`config.mk`:
```
export PLATFORM = ihp-sg13g2
export DESIGN_NAME = data_memory_controller
export DESIGN_NICKNAME = d
export VERILOG_FILES = /design/src/rtl/data_memory_controller_pkg.sv /design/src/rtl/data_memory_controller_rr_arbiter.sv /design/src/rtl/data_memory_controller.sv
export SDC_FILE = /design/constraint.sdc
export NUM_CORES = 1
export LEC_CHECK = 0
export ABC_AREA = 1
export BUFFER_PORTS_ARGS = -buffer_cell sg13g2_buf_2
export CELL_PAD_IN_SITES_DETAIL_PLACEMENT = 0
export CELL_PAD_IN_SITES_GLOBAL_PLACEMENT = 1
export CORE_MARGIN = 24
export CORE_UTILIZATION = 40
export CTS_CLUSTER_SIZE = 4
export DETAILED_ROUTE_END_ITERATION = 8
export PLACE_DENSITY = 0.83
export SYNTH_ARGS = -nofsm -noshare
export SYNTH_HDL_FRONTEND = slang
export SYNTH_SLANG_ARGS = --single-unit
export TNS_END_PERCENT = 20
```
`constraint.sdc`:
```
create_clock -name clk -period 4.4 [get_ports clk]
set_input_delay 0.88 -clock clk [delete_from_list [all_inputs] [get_ports clk]]
set_output_delay 0.88 -clock clk [all_outputs]
set_load 0.02 [all_outputs]
```
`src/rtl/data_memory_controller_pkg.sv`:
```
`default_nettype none
// ============================================================================
// Module      : data_memory_controller_pkg
// Description : Shared types for the LSU data-memory controller: data and
//               address types, controller FSM encoding, index-width helper.
// Revision    : 1.0 - initial release
// ============================================================================
package data_memory_controller_pkg;

  localparam int DATA_WIDTH = 16;
  localparam int ADDR_WIDTH = 8;

  typedef logic [DATA_WIDTH-1:0] data_t;
  typedef logic [ADDR_WIDTH-1:0] data_memory_address_t;

  typedef enum logic [1:0] {
    CTRL_IDLE       = 2'd0,
    CTRL_READ_WAIT  = 2'd1,
    CTRL_WRITE_WAIT = 2'd2,
    CTRL_RESPOND    = 2'd3
  } controller_state_t;

  // Channel index width; never below 1 so a single-channel build still has
  // a legal vector for the pointer and channel id.
  function automatic int idx_width(input int n);
    return (n > 1) ? $clog2(n) : 1;
  endfunction

endpackage
`default_nettype wire

```
`src/rtl/data_memory_controller_rr_arbiter.sv`:
```
`default_nettype none
// ============================================================================
// Module      : data_memory_controller_rr_arbiter
// Description : Combinational round-robin picker. Returns the first pending
//               channel at or after rr_ptr, wrapping modulo NUM_CHANNELS.
// Ports       : pending     in  per-channel request flags
//               rr_ptr      in  channel with highest priority this pass
//               grant_valid out any channel pending
//               grant_idx   out selected channel
// Revision    : 1.0 - initial release
// ============================================================================
module data_memory_controller_rr_arbiter
  import data_memory_controller_pkg::*;
#(
  parameter int NUM_CHANNELS = 4,
  parameter int IDX_W        = idx_width(NUM_CHANNELS)
) (
  input  logic [NUM_CHANNELS-1:0] pending,
  input  logic [IDX_W-1:0]        rr_ptr,
  output logic                    grant_valid,
  output logic [IDX_W-1:0]        grant_idx
);

  logic [IDX_W:0] w_idx;

  // Walk offsets from farthest to nearest so the nearest pending channel
  // is the last one written and therefore wins.
  always_comb begin
    grant_valid = 1'b0;
    grant_idx   = '0;
    w_idx       = '0;
    for (int k = NUM_CHANNELS - 1; k >= 0; k--) begin
      w_idx = {1'b0, rr_ptr} + (IDX_W+1)'(k);
      if (w_idx >= (IDX_W+1)'(NUM_CHANNELS)) begin
        w_idx = w_idx - (IDX_W+1)'(NUM_CHANNELS);
      end
      if (pending[w_idx[IDX_W-1:0]]) begin
        grant_valid = 1'b1;
        grant_idx   = w_idx[IDX_W-1:0];
      end
    end
  end

endmodule
`default_nettype wire

```
`src/rtl/data_memory_controller.sv`:
```
`default_nettype none
// ============================================================================
// Module      : data_memory_controller
// Description : Serialises LSU read/write requests from NUM_CHANNELS channels
//               onto a single downstream data-memory port, one transaction
//               at a time, granted round-robin. Each completion is answered
//               with a one-cycle ready pulse on the owning channel.
// Ports       : clk, reset_n (async, active-low)
//               consumer_read_*  / consumer_write_*  LSU-side handshake
//               mem_read_*       / mem_write_*       downstream handshake
// Revision    : 1.0 - initial release
// ============================================================================
module data_memory_controller
  import data_memory_controller_pkg::*;
#(
  parameter int NUM_CHANNELS = 4
) (
  input  logic                      clk,
  input  logic                      reset_n,
  input  logic [NUM_CHANNELS-1:0]   consumer_read_valid,
  input  data_memory_address_t      consumer_read_address  [NUM_CHANNELS],
  output logic [NUM_CHANNELS-1:0]   consumer_read_ready,
  output data_t                     consumer_read_data     [NUM_CHANNELS],
  input  logic [NUM_CHANNELS-1:0]   consumer_write_valid,
  input  data_memory_address_t      consumer_write_address [NUM_CHANNELS],
  input  data_t                     consumer_write_data    [NUM_CHANNELS],
  output logic [NUM_CHANNELS-1:0]   consumer_write_ready,
  output logic                      mem_read_valid,
  output data_memory_address_t      mem_read_address,
  input  logic                      mem_read_ready,
  input  data_t                     mem_read_data,
  output logic                      mem_write_valid,
  output data_memory_address_t      mem_write_address,
  output data_t                     mem_write_data,
  input  logic                      mem_write_ready
);

  localparam int IDX_W = idx_width(NUM_CHANNELS);

  controller_state_t r_state;
  controller_state_t w_next_state;
  logic [IDX_W-1:0]  r_rr_ptr;
  logic [IDX_W-1:0]  r_ch;

  logic                    w_grant_valid;
  logic [IDX_W-1:0]        w_grant_idx;
  logic                    w_grant_is_read;
  logic                    w_issue_read;
  logic                    w_issue_write;
  logic                    w_finish_read;
  logic                    w_finish_write;
  logic                    w_respond;

  data_memory_controller_rr_arbiter #(
    .NUM_CHANNELS (NUM_CHANNELS),
    .IDX_W        (IDX_W)
  ) u_rr_arbiter (
    .pending     (consumer_read_valid | consumer_write_valid),
    .rr_ptr      (r_rr_ptr),
    .grant_valid (w_grant_valid),
    .grant_idx   (w_grant_idx)
  );

  // Read wins when a channel has both directions pending; the write stays
  // asserted by the LSU and is picked up on a later idle pass.
  assign w_grant_is_read = consumer_read_valid[w_grant_idx];

  // State register
  always_ff @(posedge clk or negedge reset_n) begin
    if (!reset_n) begin
      r_state <= CTRL_IDLE;
    end else begin
      r_state <= w_next_state;
    end
  end

  // Next-state logic
  always_comb begin
    w_next_state = r_state;
    case (r_state)
      CTRL_IDLE: begin
        if (w_issue_read)       w_next_state = CTRL_READ_WAIT;
        else if (w_issue_write) w_next_state = CTRL_WRITE_WAIT;
      end
      CTRL_READ_WAIT:  if (w_finish_read)  w_next_state = CTRL_RESPOND;
      CTRL_WRITE_WAIT: if (w_finish_write) w_next_state = CTRL_RESPOND;
      CTRL_RESPOND:    w_next_state = CTRL_IDLE;
      default:         w_next_state = CTRL_IDLE;
    endcase
  end

  // Output decode: downstream readies only count in their own wait state.
  always_comb begin
    w_issue_read   = 1'b0;
    w_issue_write  = 1'b0;
    w_finish_read  = 1'b0;
    w_finish_write = 1'b0;
    w_respond      = 1'b0;
    case (r_state)
      CTRL_IDLE: begin
        w_issue_read  = w_grant_valid &  w_grant_is_read;
        w_issue_write = w_grant_valid & ~w_grant_is_read;
      end
      CTRL_READ_WAIT:  w_finish_read  = mem_read_ready;
      CTRL_WRITE_WAIT: w_finish_write = mem_write_ready;
      CTRL_RESPOND:    w_respond      = 1'b1;
      default: ;
    endcase
  end

  // Registered outputs and latched transaction context. Address/data are
  // copied at grant so later LSU-side changes cannot disturb the transfer.
  always_ff @(posedge clk or negedge reset_n) begin
    if (!reset_n) begin
      r_ch                 <= '0;
      r_rr_ptr             <= '0;
      mem_read_valid       <= 1'b0;
      mem_read_address     <= '0;
      mem_write_valid      <= 1'b0;
      mem_write_address    <= '0;
      mem_write_data       <= '0;
      consumer_read_ready  <= '0;
      consumer_write_ready <= '0;
      for (int i = 0; i < NUM_CHANNELS; i++) begin
        consumer_read_data[i] <= '0;
      end
    end else begin
      if (w_issue_read) begin
        r_ch             <= w_grant_idx;
        mem_read_valid   <= 1'b1;
        mem_read_address <= consumer_read_address[w_grant_idx];
      end
      if (w_issue_write) begin
        r_ch              <= w_grant_idx;
        mem_write_valid   <= 1'b1;
        mem_write_address <= consumer_write_address[w_grant_idx];
        mem_write_data    <= consumer_write_data[w_grant_idx];
      end
      if (w_finish_read) begin
        consumer_read_data[r_ch]  <= mem_read_data;
        consumer_read_ready[r_ch] <= 1'b1;
        mem_read_valid            <= 1'b0;
      end
      if (w_finish_write) begin
        consumer_write_ready[r_ch] <= 1'b1;
        mem_write_valid            <= 1'b0;
      end
      if (w_respond) begin
        consumer_read_ready  <= '0;
        consumer_write_ready <= '0;
        // Explicit compare keeps the wrap correct for non-power-of-2 counts.
        r_rr_ptr <= (r_ch == IDX_W'(NUM_CHANNELS - 1)) ? '0 : r_ch + IDX_W'(1);
      end
    end
  end

endmodule
`default_nettype wire
```
=== Yosys cells after proc, flatten, opt, wreduce, memory -nomap -nowiden ===
Index checks and enable logic that the tools add are counted.

* Add/sub/neg operators: 8
* Magnitude comparators: 14
* Eq/ne operators: 7
* Multiplexer cells: 57
* Bitwise gates (word level): 8
* Reduce and logical (&&, ||, !) cells: 9

{| class="wikitable"
|+ Operator list
! cell !! count
|-
| $bwmux 64 || 1
|-
| $mux 16 || 3
|-
| $bmux 16 s2 || 1
|-
| $bmux 8 s2 || 2
|-
| $demux 16 s2 || 1
|-
| $mux 8 || 4
|-
| $mux 2 || 15
|-
| $mux 1 || 19
|-
| $lt 2x3->1 const B || 6
|-
| $mux 4 || 4
|-
| $ge 3x3->1 const B || 5
|-
| $or 4x4->4 || 3
|-
| $bmux 1 s2 || 5
|-
| $reduce_bool 2->1 || 5
|-
| $pmux 2 s4 || 1
|-
| $sub 2x1->2 const B || 4
|-
| $add 2x2->3 const B || 2
|-
| $eq 2x2->1 const B || 3
|-
| $not 2->3 || 2
|-
| $ne 2x2->1 const B || 2
|-
| $add 2x1->3 const B || 1
|-
| $ge 2x3->1 const B || 1
|-
| $lt 3x1->1 const B || 1
|-
| $ne 3x3->1 const B || 1
|-
| 9 further kinds || 11
|}

* Bits in registers: 112
* Bits of input ports: 156
* Output and inout port bits: 106
* Logic and storage cells: 117

=== Depth between registers and ports, before layout ===
Gate-level depths: netlist of the first run.

* Word-level depth: 17
* Depth in mapped cells: 19
* Gate-level depth less buffers: 17

=== Cells and area by module ===
A second synthesis of the first run with hierarchy kept.

* Cell total of the unflattened synthesis: 818
* Area total of the unflattened synthesis: 11354.5 µm²

{| class="wikitable"
|+ Modules (own cells, without submodules)
! module !! times used !! cells an instance !! area an instance (µm²) !! seq. area each (µm²)
|-
| data_memory_controller || 1 || 780 || 10953.5 || 5486.7
|-
| data_memory_controller_rr_arbiter || 1 || 38 || 401.0 || 0.0
|}

=== Least setup slack after synthesis of the first run ===
Ideal clock, no wire load.

* Path type: input to register
* Start point: in consumer_read_valid[2]
* End point: reg mem_write_address[6]
* Library setup time: 0.121 ns
* Arrival time: 1.973 ns
* Required time: 4.279 ns
* Path slack: 2.306 ns
* Stages: 17
* Buffers on the path: 2
* Cells stage by stage: nor2_1 > nand2_1 > nand2_1 > nor2_1 > a21oi_1 > nand2_1 > nand2_2 > nand2_2 > nand2_2 > nand2_1 > nand2_1 > nand2_2 > nor2_2 > nand2_2 > buf_4 > buf_8 > a21oi_2

* Cells in the longest elaborated chain, start to end: 12
* Elaborated cells between the ends (all ways): 26
* Those cells by class: 22 x mux; 4 x bitwise

{| class="wikitable"
|+ Ends and longest elaborated chain
! what !! line !! source
|-
| start, declared || data_memory_controller.sv:20 || <nowiki>input logic [NUM_CHANNELS-1:0] consumer_read_valid,</nowiki>
|-
| $or 4x4->4 || data_memory_controller.sv:58 || <nowiki>.pending (consumer_read_valid | consumer_write_valid),</nowiki>
|-
| $bmux 1 s2 || data_memory_controller_rr_arbiter.sv:37 || <nowiki>if (pending[w_idx[IDX_W-1:0]]) begin</nowiki>
|-
| $mux 1 (not written as such) || data_memory_controller_rr_arbiter.sv:37 ||
|-
| $mux 2 (4 in series) || data_memory_controller_rr_arbiter.sv:37 ||
|-
| $bmux 1 s2 || data_memory_controller.sv:66 || <nowiki>assign w_grant_is_read = consumer_read_valid[w_grant_idx];</nowiki>
|-
| $mux 1 (not written as such) || data_memory_controller.sv:66 ||
|-
| $not 1->1 || data_memory_controller.sv:102 || <nowiki>w_issue_write = w_grant_valid & ~w_grant_is_read;</nowiki>
|-
| $and 1x1->1 || data_memory_controller.sv:102 ||
|-
| $mux 1 || data_memory_controller.sv:99 || <nowiki>case (r_state)</nowiki>
|-
| end signal, assigned || data_memory_controller.sv:136 || <nowiki>mem_write_address <= consumer_write_address[w_grant_idx];</nowiki>
|-
| end, declared || data_memory_controller.sv:33 || <nowiki>output data_memory_address_t mem_write_address,</nowiki>
|}

Several ways; a longest one is shown, not always the timed one. The select of a mux whose other input is x is not followed.
A chain may end at the register's enable or synchronous reset.

=== Worst setup path after layout of the first run ===
* Start point: in consumer_read_valid[3]
* End point: reg mem_read_address[5]

* Cells in the longest elaborated chain, start to end: 11
* Elaborated cells between the ends (all ways): 25
* Those cells by class: 22 x mux; 3 x bitwise

{| class="wikitable"
|+ Ends and longest elaborated chain
! what !! line !! source
|-
| $or 4x4->4 || data_memory_controller.sv:58 ||
|-
| $bmux 1 s2 || data_memory_controller_rr_arbiter.sv:37 ||
|-
| $mux 1 (not written as such) || data_memory_controller_rr_arbiter.sv:37 ||
|-
| $mux 2 (4 in series) || data_memory_controller_rr_arbiter.sv:37 ||
|-
| $bmux 1 s2 / $not 2->3 (equally long branches) || data_memory_controller.sv:66, data_memory_controller.sv:131 ||
|-
| $mux 1 (not written as such) / $bmux 8 s2 (equally long branches) || data_memory_controller.sv:66, data_memory_controller.sv:131 ||
|-
| $and 1x1->1 / $mux 8 (equally long branches) || data_memory_controller.sv:101, data_memory_controller.sv:131 ||
|-
| $mux 1 / $mux 8 (equally long branches) || data_memory_controller.sv:99, data_memory_controller.sv:131 ||
|-
| end signal, assigned || data_memory_controller.sv:131 || <nowiki>mem_read_address <= consumer_read_address[w_grant_idx];</nowiki>
|-
| end, declared || data_memory_controller.sv:29 || <nowiki>output data_memory_address_t mem_read_address,</nowiki>
|}

Several ways; a longest one is shown, not always the timed one. The select of a mux whose other input is x is not followed.

==> results.md, run 1 <==
- Clk pwr share: 15.7%
- Run status: finished, violations left
- CP cell instances: buf_2 > nor2_1 > nand2_1 > nand2_1 > nand2b_1 > nand2_1 > nand2_2 > nand2_1 > nand2_1 > nand2_2 > buf_1 > buf_1 > buf_1 > buf_1 > buf_1 > buf_1 > nand2b_1 > nand3_1 > o21ai_1 > mux2_1
- Final hold violations: 0
- DRC Markers: 0
- Endpoint class of the critical path: register
- Crit Path Class: in -> reg
- Vias: 5753
- Post-Synthesis Cell Area: 10400 sq um
- Finish-stage setup viols: 0
- Clk root buf: buf_8
- Grt ovf: 0
- Pin count of the biggest net entering global routing: 17
- # resized after CTS: 0
- Crit Path Max Fanout: 8
- Drt initial violations: 357
- Max-fanout violation count: 1
- Worst R2R End: mem_read_address[5]$_DFFE_PN0P_
- Initial Util: 40.7%
- Final Util: 53.5%
- Post-synth top cells: 123 x nor2_1, 112 x dfrbpq_1, 88 x o21ai_1, 73 x a21oi_1, 69 x nand2b_1
- First-pass GRT wire length: 43.3 mm
- Row count: 42
- PwrDens: 382 nW/um^2
- Synthesis Warnings: 1
- Routed Wire Length: 29.2 mm
- Reg clk slew, reported paths: 0.03 ns
- Cts bufs inserted: 17
- Dominant cell type by area after synthesis: dfrbpq_1
- Violated checks: fanout limit
- Post-synth cell types: 23
- Area of the core: 25600 sq um
- HPWL Detailed: 24.8 mm
- Minimum clock period: 2.86 ns
- Slew headroom: 88.2%
- Yosys reg bits: 112
- Comb pwr share: 42.2%
- RSZ-0062 raised after global routing: no
- Die width: 209 microns
- Syn Inst Count: 696
- Final Skew: 0.0209 ns
- Multi-input gate area: 4210 sq um
- H-Tree Depth: 4
- WHS Path Cells: 2
- Int Power: 3380 uW
- Area fraction of the dominant cell type after synthesis: 52.7%
- DRT antenna net count: 0
- Die area: 43800 sq um
- Worst-Skew Late Latency: 0.31 ns
- Syn-to-layout area delta: 31.4%
- Fmax: 349 MHz
- DR WL/cell: 29.1 microns
- WP data required: 4.58 ns
- FF+latch area: 5490 sq um
- Avg Inst Size Synth: 15.0 sq um
- Port buffer count: 261
- Diodes inserted: 0
- Synth area leaders: dfrbpq_1 53%, nor2_1 8.6%, o21ai_1 7.7%
- Vias in the first global route: 6039
- Clk buf depth: 2
- Crit start category: input pin
- Hold EP: consumer_write_ready[0]$_DFFE_PN0P_
- Setup TNS: 0 ns
- Via-to-Cell Ratio: 5.72
- Worst hold slack: 0.284 ns
- Final instance area: 13700 sq um
- Die span in y: 209 microns
- Routability congestion estimate: 0.610
- Top cell by count, worst path: buf_1
- Fill cell count: 1483
- I/O pins: 262
- CTS tree: done
- Crit share post-route: 65.1%
- Share of cells above drive strength 1: 29.7%
- Psw: 1840 uW
- Post-place instance area: 12900 sq um
- Reg2reg path depth: 17
- Sequential group share of total power: 42.1%
- Top-count cell post-synth: nor2_1
- Slowest cell on the critical path: buf_1
- Peak supply drop: 5210 uV
- Setup bufs post-CTS: 0
- Max incr delay on CP: 0.21 ns
- Well-Tap Cells: 0
- Tot GR Track Use: 8.75%
- Nets: 1163
- CTS Sinks: 112
- MaxCap Viol Count: 0
- Hold wc startpoint: consumer_write_ready[0]$_DFFE_PN0P_
- Leakage: 0.828 uW
- Reg2reg start: r_rr_ptr[0]$_DFFE_PN0P_
- Initial antenna violation count: 0
- Top_reg_cell synth: dfrbpq_1
- Post-CTS Hold Fix Bufs: 0
- Min-Delay Path Class: reg -> reg
- Post-synthesis sequential area ratio: 52.7%
- Syn nets: 852
- Least-Margin Pin Slew: 0.296 ns
- 1st-pass router iterations: 4
- Reg2Reg Setup Slack: 1.82 ns
- Arrival @ worst endpoint: 3.04 ns
- Final Max Tran Viols: 0
- Switching part of the total: 35.2%
==> area by class of cell <==
type	count	area share (%)
clock buffer	17	5.48
inverter	60	2.43
sequential	112	40.1
multi-input combinational	481	30.8
timing repair buffer	335	21.2
==> metal layers <==
metal | wire length, microns | GRT usage, %
Metal4 | 713 | 0.109
Metal3 | 13500 | 14.6
Metal2 | 15000 | 20.9
Metal5 | 15 | 0
==> critical path: cells and delay by family <==
kind            cells  cell delay (ns)
buf+inv             7             1.17
simple gates       11             0.83
mux                 1             0.11
compound gates      1             0.06
==> state kept, by name (all words and copies together) (netlist names), 4 cells and up <==
register,count
consumer_read_ready,4
mem_read_address,8
consumer_read_data,64
mem_write_data,16
consumer_write_ready,4
mem_write_address,8
==> power by group through the flow <==
stage | Sequential, uW | Clock (uW) | Combinational [uW]
after floorplan | 2430 | 0 | 1190
after global placement | 2200 | 0 | 2210
after detailed placement | 2210 | 0 | 2220
after CTS | 2200 | 828 | 2230
after global routing | 2240 | 865 | 2470
final | 2200 | 818 | 2200
==> per-stage QoR <==
| step | total power (uW) | worst slack, ns | cells |
|---|---|---|---|
| final | 5220 | 1.54 | 1005 |
| after global routing | 5580 | 1.24 | 1005 |
| after CTS | 5260 | 1.57 | 1005 |
| after detailed placement | 4430 | 1.26 | 988 |
| after global placement | 4410 | 1.33 | 988 |
| after floorplan | 3620 | 2.31 | 696 |
==> layout by cell type, fill, tap and decap left out, types with 16 or more instances in the layout <==
| master | count |
|---|---|
| buf_1 | 73 |
| nor2_1 | 123 |
| inv_1 | 59 |
| nand3_1 | 45 |
| a21oi_1 | 73 |
| nand2_1 | 49 |
| nand2b_1 | 69 |
| dfrbpq_1 | 112 |
| o21ai_1 | 88 |
| buf_16 | 16 |
| buf_2 | 262 |
==> worst max path at each step <==
stage                            from                               end  slack (ns)  cells after the start
5_1_grt        consumer_read_valid[2]   mem_read_address[5]$_DFFE_PN0P_        1.24                     20
6_report       consumer_read_valid[3]   mem_read_address[5]$_DFFE_PN0P_        1.54                     20
2_1_floorplan  consumer_read_valid[2]  mem_write_address[6]$_DFFE_PN0P_        2.31                     17
4_1_cts        consumer_read_valid[2]   mem_read_address[5]$_DFFE_PN0P_        1.57                     18
3_3_place_gp   consumer_read_valid[2]   mem_read_address[3]$_DFFE_PN0P_        1.33                     18
3_5_place_dp   consumer_read_valid[3]   mem_read_address[5]$_DFFE_PN0P_        1.26                     20
==> kinds of logic after synthesis <==
family          Yosys count  share of synthesized area [%]
compound gates          174                           15.8
xor+xnor                  1                          0.139
buf+inv                 103                           6.87
flops                   112                           52.7
mux                       8                           1.39
simple gates            298                           23.1
Note: power is estimated with default switching activity, not from simulation.
==> inputs of run 2 (changes only) <==
--- a/config.mk
+++ b/config.mk
@@ -10,10 +10,10 @@
 export CELL_PAD_IN_SITES_DETAIL_PLACEMENT = 0
 export CELL_PAD_IN_SITES_GLOBAL_PLACEMENT = 1
 export CORE_MARGIN = 24
-export CORE_UTILIZATION = 40
+export CORE_UTILIZATION = 34
 export CTS_CLUSTER_SIZE = 4
 export DETAILED_ROUTE_END_ITERATION = 8
-export PLACE_DENSITY = 0.83
+export PLACE_DENSITY = 0.75
 export SYNTH_ARGS = -nofsm -noshare
 export SYNTH_HDL_FRONTEND = slang
 export SYNTH_SLANG_ARGS = --single-unit
==> constraint.sdc (replaced) <==
create_clock -name clk -period 2.4 [get_ports clk]
set_input_delay 0.48 -clock clk [delete_from_list [all_inputs] [get_ports clk]]
set_output_delay 0.48 -clock clk [all_outputs]
set_load 0.02 [all_outputs]
==> results.md, run 2 (synthesized netlist as in run 1, its figures left out) <==
- Nets: 1170 (+0.60%)
- HPWL Detailed: 25.7 mm (+3.5%)
- # resized after CTS: 0 (unchanged)
- Area of the core: 29700 sq um (+16%)
- PwrDens: 701 nW/um^2 (+84%)
- Die width: 223 microns (+6.5%)
- Clk root buf: buf_8
- Setup TNS: 0 ns (unchanged)
- Final Skew: 0.00445 ns (-0.0165 ns)
- Reg2Reg Setup Slack: 0.41 ns (-1.41 ns)
- Fill cell count: 1853 (+25%)
- CTS tree: done
- DRC Markers: 0 (unchanged)
- Min-Delay Path Class: reg -> reg
- Most common cell after layout, fill and taps aside: buf_2
- Number of flip-flops in the largest register: 64 (unchanged)
- Cts bufs inserted: 17 (unchanged)
- Die area: 49700 sq um (+13%)
- MaxCap Viol Count: 0 (unchanged)
- Slew headroom: 87.2% (-1.0 points)
- Leakage: 1.08 uW (+30%)
- Crit start category: register
- Commonest cells after routing, fill and taps aside: 274 x buf_2, 123 x nor2_1, 112 x dfrbpq_1
- 1st-pass router iterations: 4 (unchanged)
- Routed Wire Length: 30.2 mm (+3.3%)
- Via-to-Cell Ratio: 5.66 (-1.1%)
- Endpoint class of the critical path: register
- DR WL Metal3: 12.8 mm (-5.2%)
- Tot GR Track Use: 8.02% (-0.73 points)
- First-pass GRT wire length: 43.8 mm (+1.3%)
- Crit share post-route: 82.9%
- Pin count of the biggest net entering global routing: 17 (unchanged)
- Final Max Tran Viols: 0 (unchanged)
- CTS Sinks: 112 (unchanged)
- Hold EP: mem_write_address[4]$_DFFE_PN0P_
- Run status: finished, violations left
- Well-Tap Cells: 0 (unchanged)
- Share of cells above drive strength 1: 30.7% (+1.1 points)
- Biggest register: consumer_read_data
- Wl on Metal2: 16.6 mm (+11%)
- Violated checks: fanout limit
- Diodes inserted: 0 (unchanged)
- Initial Util: 35.0% (-5.6 points)
- Die span in y: 223 microns (+6.5%)
- Routability congestion estimate: 0.606 (-0.69%)
- Worst R2R End: mem_read_address[2]$_DFFE_PN0P_
- Initial antenna violation count: 0 (unchanged)
- H-Tree Depth: 4 (unchanged)
- Worst-Skew Late Latency: 0.30 ns (about the same)
- DR WL/cell: 29.8 microns (+2.6%)
- Minimum clock period: 1.99 ns
- Setup bufs post-CTS: 0 (unchanged)
- Reg2reg path depth: 14 (-3)
- Metal4 WL: 790 microns (+11%)
- Crit Path Class: reg -> reg
- Drt initial violations: 273 (-24%)
- WP data required: 2.58 ns (-2.00 ns)
- DRT antenna net count: 0 (unchanged)
- Clk buf depth: 2 (unchanged)
- Reg2reg start: r_rr_ptr[0]$_DFFE_PN0P_
- Row count: 45 (+7.1%)
- Pre-CTS setup slack: 0.243 ns (-1.01 ns)
- Reg clk slew, reported paths: 0.03 ns (about the same)
- Vias in the first global route: 6044 (+0.083%)
- Fmax: 503 MHz
- WHS Path Cells: 2 (unchanged)
- Syn-to-layout area delta: 32.2%
- Hold wc startpoint: mem_write_address[4]$_DFFE_PN0P_
- Biggest registers after layout: consumer_read_data x64, mem_write_data x16
- Grt ovf: 0 (unchanged)
- RSZ-0062 raised after global routing: no
- Max-fanout violation count: 1 (unchanged)
- Peak supply drop: 11900 uV (+130%)
- Crit Path Max Fanout: 8 (unchanged)
- Post-route setup slack: 0.411 ns (-1.13 ns)
- Final hold violations: 0 (unchanged)
- I/O pins: 262 (unchanged)
- Vias: 5729 (-0.42%)
- Finish-stage setup viols: 0 (unchanged)
- Port buffer count: 261 (unchanged)
- Post-CTS Hold Fix Bufs: 0 (unchanged)
- Arrival @ worst endpoint: 2.17 ns (-0.87 ns)
- Least-Margin Pin Slew: 0.322 ns (+0.0262 ns)
run 2: how the worst max path moves through the flow:
| stage | slack (ns) | cells past startpoint | endpoint | startpoint |
|---|---|---|---|---|
| global route | 0.18 | 18 | mem_write_address[4]$_DFFE_PN0P_ | r_rr_ptr[0]$_DFFE_PN0P_ |
| detailed placement | 0.24 | 17 | mem_write_data[11]$_DFFE_PN0P_ | consumer_read_valid[3] |
| CTS | 0.37 | 15 | mem_write_data[0]$_DFFE_PN0P_ | r_rr_ptr[0]$_DFFE_PN0P_ |
| global placement | 0.27 | 17 | mem_write_address[4]$_DFFE_PN0P_ | consumer_read_valid[0] |
| finish | 0.41 | 14 | mem_read_address[2]$_DFFE_PN0P_ | r_rr_ptr[0]$_DFFE_PN0P_ |
| floorplan | 0.71 | 17 | mem_write_address[6]$_DFFE_PN0P_ | consumer_read_valid[2] |
run 2: worst max-delay path, cell delays in order (launching register included):
cell	delay, ns
dfrbpq_1	0.23
buf_1	0.17
inv_4	0.06
nand2_1	0.05
nand2_1	0.11
o21ai_1	0.11
nand2b_1	0.10
nand2_1	0.06
nand2b_1	0.08
buf_1	0.21
buf_1	0.19
buf_1	0.20
nand3_1	0.12
o21ai_1	0.06
mux2_1	0.11
run 2: area by class of cell:
type / instances / area [sq um] / share of cell area [%]
Timing Repair Buffer: 342 / 2990 / 21.7
Multi-Input combinational cell: 481 / 4210 / 30.6
Inverter: 60 / 332 / 2.41
Clock buffer: 17 / 749 / 5.44
Sequential cell: 112 / 5490 / 39.9
run 2: per-stage QoR:
stage          total power (uW)  hold WS, ns  area [sq um]  utilization (%)  instances
3_5_place_dp               8230        0.280         13000             43.8        995
2_1_floorplan              6640        0.296         10400                -        696
6_report                   9650        0.284         13800             46.3       1012
5_1_grt                   10300        0.301         13800             46.3       1012
4_1_cts                    9750        0.288         13800             46.3       1012
3_3_place_gp               8180        0.275         13000             43.8        995
run 2: per-layer routing:
metal   vias up  part of all wire, %  global-route usage [%]
Metal1     2977                    -                       -
Metal2     2653                   55                    20.8
Metal3       99                   42                    12.2
Metal4        0                  2.6                  0.0895
Metal5        -                    0                       0
run 2: power breakdown:
group	internal (uW)	switching (uW)
Combinational	1520	2590
Sequential	3740	295
Clock	997	507
Total	6260	3390
==> inputs of run 3 (changes only) <==
==> constraint.sdc (replaced) <==
create_clock -name clk -period 1.69 [get_ports clk]
set_input_delay 0.338 -clock clk [delete_from_list [all_inputs] [get_ports clk]]
set_output_delay 0.338 -clock clk [all_outputs]
set_load 0.02 [all_outputs]
==> results.md, run 3 (synthesized netlist as in run 1, its figures left out) <==
- Top cell by count, worst path: nand2_2
- Worst-Skew Late Latency: 0.30 ns (about the same)
- DR WL/cell: 29.2 microns (-2.0%)
- Biggest registers after layout: consumer_read_data x64, mem_write_data x16
- Initial Util: 35.0% (unchanged)
- Area of the core: 29700 sq um (unchanged)
- Min-Delay Path Class: in -> reg
- Final Max Tran Viols: 0 (unchanged)
- CTS Sinks: 112 (unchanged)
- Clk root buf: buf_8
- Arrival @ worst endpoint: 1.73 ns (-0.44 ns)
- Pre-CTS setup slack: -0.108 ns (-0.351 ns)
- Port buffer count: 261 (unchanged)
- Fmax: 643 MHz (+28%)
- HPWL Detailed: 26.0 mm (+1.2%)
- GR Metal3 Demand/Resource: 12.8% (+0.60 points)
- Clk buf depth: 2 (unchanged)
- WP data required: 1.87 ns (-0.71 ns)
- Number of flip-flops in the largest register: 64 (unchanged)
- Vias: 5779 (+0.87%)
- Placed cells: 1033 (+3.8%)
- Via-to-Cell Ratio: 5.50 (-2.9%)
- Row count: 45 (unchanged)
- Die width: 223 microns (unchanged)
- Syn-to-layout area delta: 39.9%
- Crit share post-route: 92.0% (+9.1 points)
- Nets: 1209 (+3.3%)
- Diodes inserted: 0 (unchanged)
- Max incr delay on CP: 0.23 ns (about the same)
- DRT antenna net count: 0 (unchanged)
- Final Skew: 0.00384 ns (-0.000614 ns)
- Cts bufs inserted: 17 (unchanged)
- Most common cell after layout, fill and taps aside: buf_2
- Drt initial violations: 332 (+22%)
- Busiest grt layer: Metal2
- CP cell instances: inv_4 > nand2_1 > buf_1 > nand3_1 > nand2_1 > nand2_2 > nand2_2 > nand2_2 > nand2_2 > nand2_2 > nand3_1 > nand2_1 > nor2_1 > buf_8 > mux2_1
- Slew headroom: 81.1% (-6.0 points)
- Worst Path Buf+Inv: 3 (-2)
- DR WL Metal3: 13.4 mm (+4.9%)
- Share of cells above drive strength 1: 33.7% (+3.0 points)
- Biggest register: consumer_read_data
- Pin count of the biggest net entering global routing: 17 (unchanged)
- H-Tree Depth: 4 (unchanged)
- Violated checks: fanout limit
- 1st-pass router iterations: 5 (+1)
- Run status: finished, violations left
- Finish-stage setup viols: 0 (unchanged)
- Leakage: 1.04 uW (-3.3%)
- Post-CTS Hold Fix Bufs: 0 (unchanged)
- Metal2 GRT Util: 20.5% (-0.24 points)
- Metal4 GRT Util: 0% (-0.089 points)
- Grt ovf: 0 (unchanged)
- First-pass GRT wire length: 44.3 mm (+0.92%)
- Non-filler instance count after layout: 1051 (+3.9%)
- Crit start category: register
- Final Util: 49.0% (+2.7 points)
- RSZ-0062 raised after global routing: yes
- Well-Tap Cells: 0 (unchanged)
- Post-route setup slack: 0.135 ns (-0.276 ns)
- Endpoint class of the critical path: register
- Routed Wire Length: 30.7 mm (+1.8%)
- Setup TNS: 0 ns (unchanged)
- Reg clk slew, reported paths: 0.03 ns (about the same)
- Crit Path Max Fanout: 8 (unchanged)
- Metal4 WL: 506 microns (-36%)
- Wl on Metal2: 16.8 mm (+1.1%)
- MaxCap Viol Count: 0 (unchanged)
- PwrDens: 1020 nW/um^2 (+45%)
- Minimum clock period: 1.56 ns (-0.434 ns)
- Initial antenna violation count: 0 (unchanged)
- Least-Margin Pin Slew: 0.473 ns (+0.151 ns)
- Crit Path Class: reg -> reg
- Routability congestion estimate: 0.587 (-3.1%)
- CP top delay family: simple AND/OR/NAND/NOR gates
- Final hold violations: 0 (unchanged)
- Peak supply drop: 33900 uV (+190%)
- Commonest cells after routing, fill and taps aside: 274 x buf_2, 122 x nor2_1, 111 x dfrbpq_1
- Die area: 49700 sq um (unchanged)
- Vias in the first global route: 6051 (+0.12%)
- Die span in y: 223 microns (unchanged)
- CTS tree: done
- Slowest cell on the critical path: dfrbpq_2
- Total Power: 14800 uW (+54%)
- DRC Markers: 0 (unchanged)
- I/O pins: 262 (unchanged)
- Max-fanout violation count: 1 (unchanged)
- Tot GR Track Use: 8.12% (+0.097 points)
## run 3: final timing paths
check	from	to	slack, ns	cells past startpoint
worst max-delay path	r_rr_ptr[0]$_DFFE_PN0P_	mem_read_address[4]$_DFFE_PN0P_	0.13	15
worst min-delay path	mem_write_ready	consumer_write_ready[2]$_DFFE_PN0P_	0.25	3
worst max register to register	r_rr_ptr[0]$_DFFE_PN0P_	mem_read_address[4]$_DFFE_PN0P_	0.13	15
worst min register to register	mem_write_address[4]$_DFFE_PN0P_	mem_write_address[4]$_DFFE_PN0P_	0.29	2
max in group asynchronous	reset_n	consumer_read_ready[1]$_DFFE_PN0P_	0.87	3
min in group asynchronous	reset_n	consumer_read_data[57]$_DFFE_PN0P_	0.35	2
## run 3: where the power goes
part           switching [uW]  internal [uW]
registers                 425           5310
clock network             730           1420
logic                    3900           3060
total                    5050           9790
## run 3: tightest hold or removal path: cells and delay by family
| family | cells | cell delay [ns] |
|---|---|---|
| AO/OA/AOI/OAI | 1 | 0.05 |
| buffers and inverters | 1 | 0.06 |
| AND/OR/NAND/NOR | 1 | 0.06 |
## run 3: metal layers
layer   vias to the layer above  share of wire, %
Metal1                     3067                 -
Metal2                     2626                55
Metal3                       86                44
Metal4                        0               1.6
Metal5                        -                 0
## run 3: final cells by class
type,instances,area [sq um]
Inverter,60,332
Fill cell,1807,15200
Sequential cell,112,5490
Clock buffer,17,749
Timing Repair Buffer,381,3750
Multi-Input combinational cell,481,4250
## run 3: stage by stage
stage               instance area (sq um)  hold WS (ns)
finish                              14600         0.249
global route                        14600         0.233
CTS                                 14500         0.232
detailed placement                  13800         0.280
global placement                    13800         0.276
floorplan                           10400         0.296
## run 3: repair_timing
action,CTS,global route
pin swaps,0,6
resized for setup,1,16
endpoints found under the setup margin,12,33
setup buffers,0,1
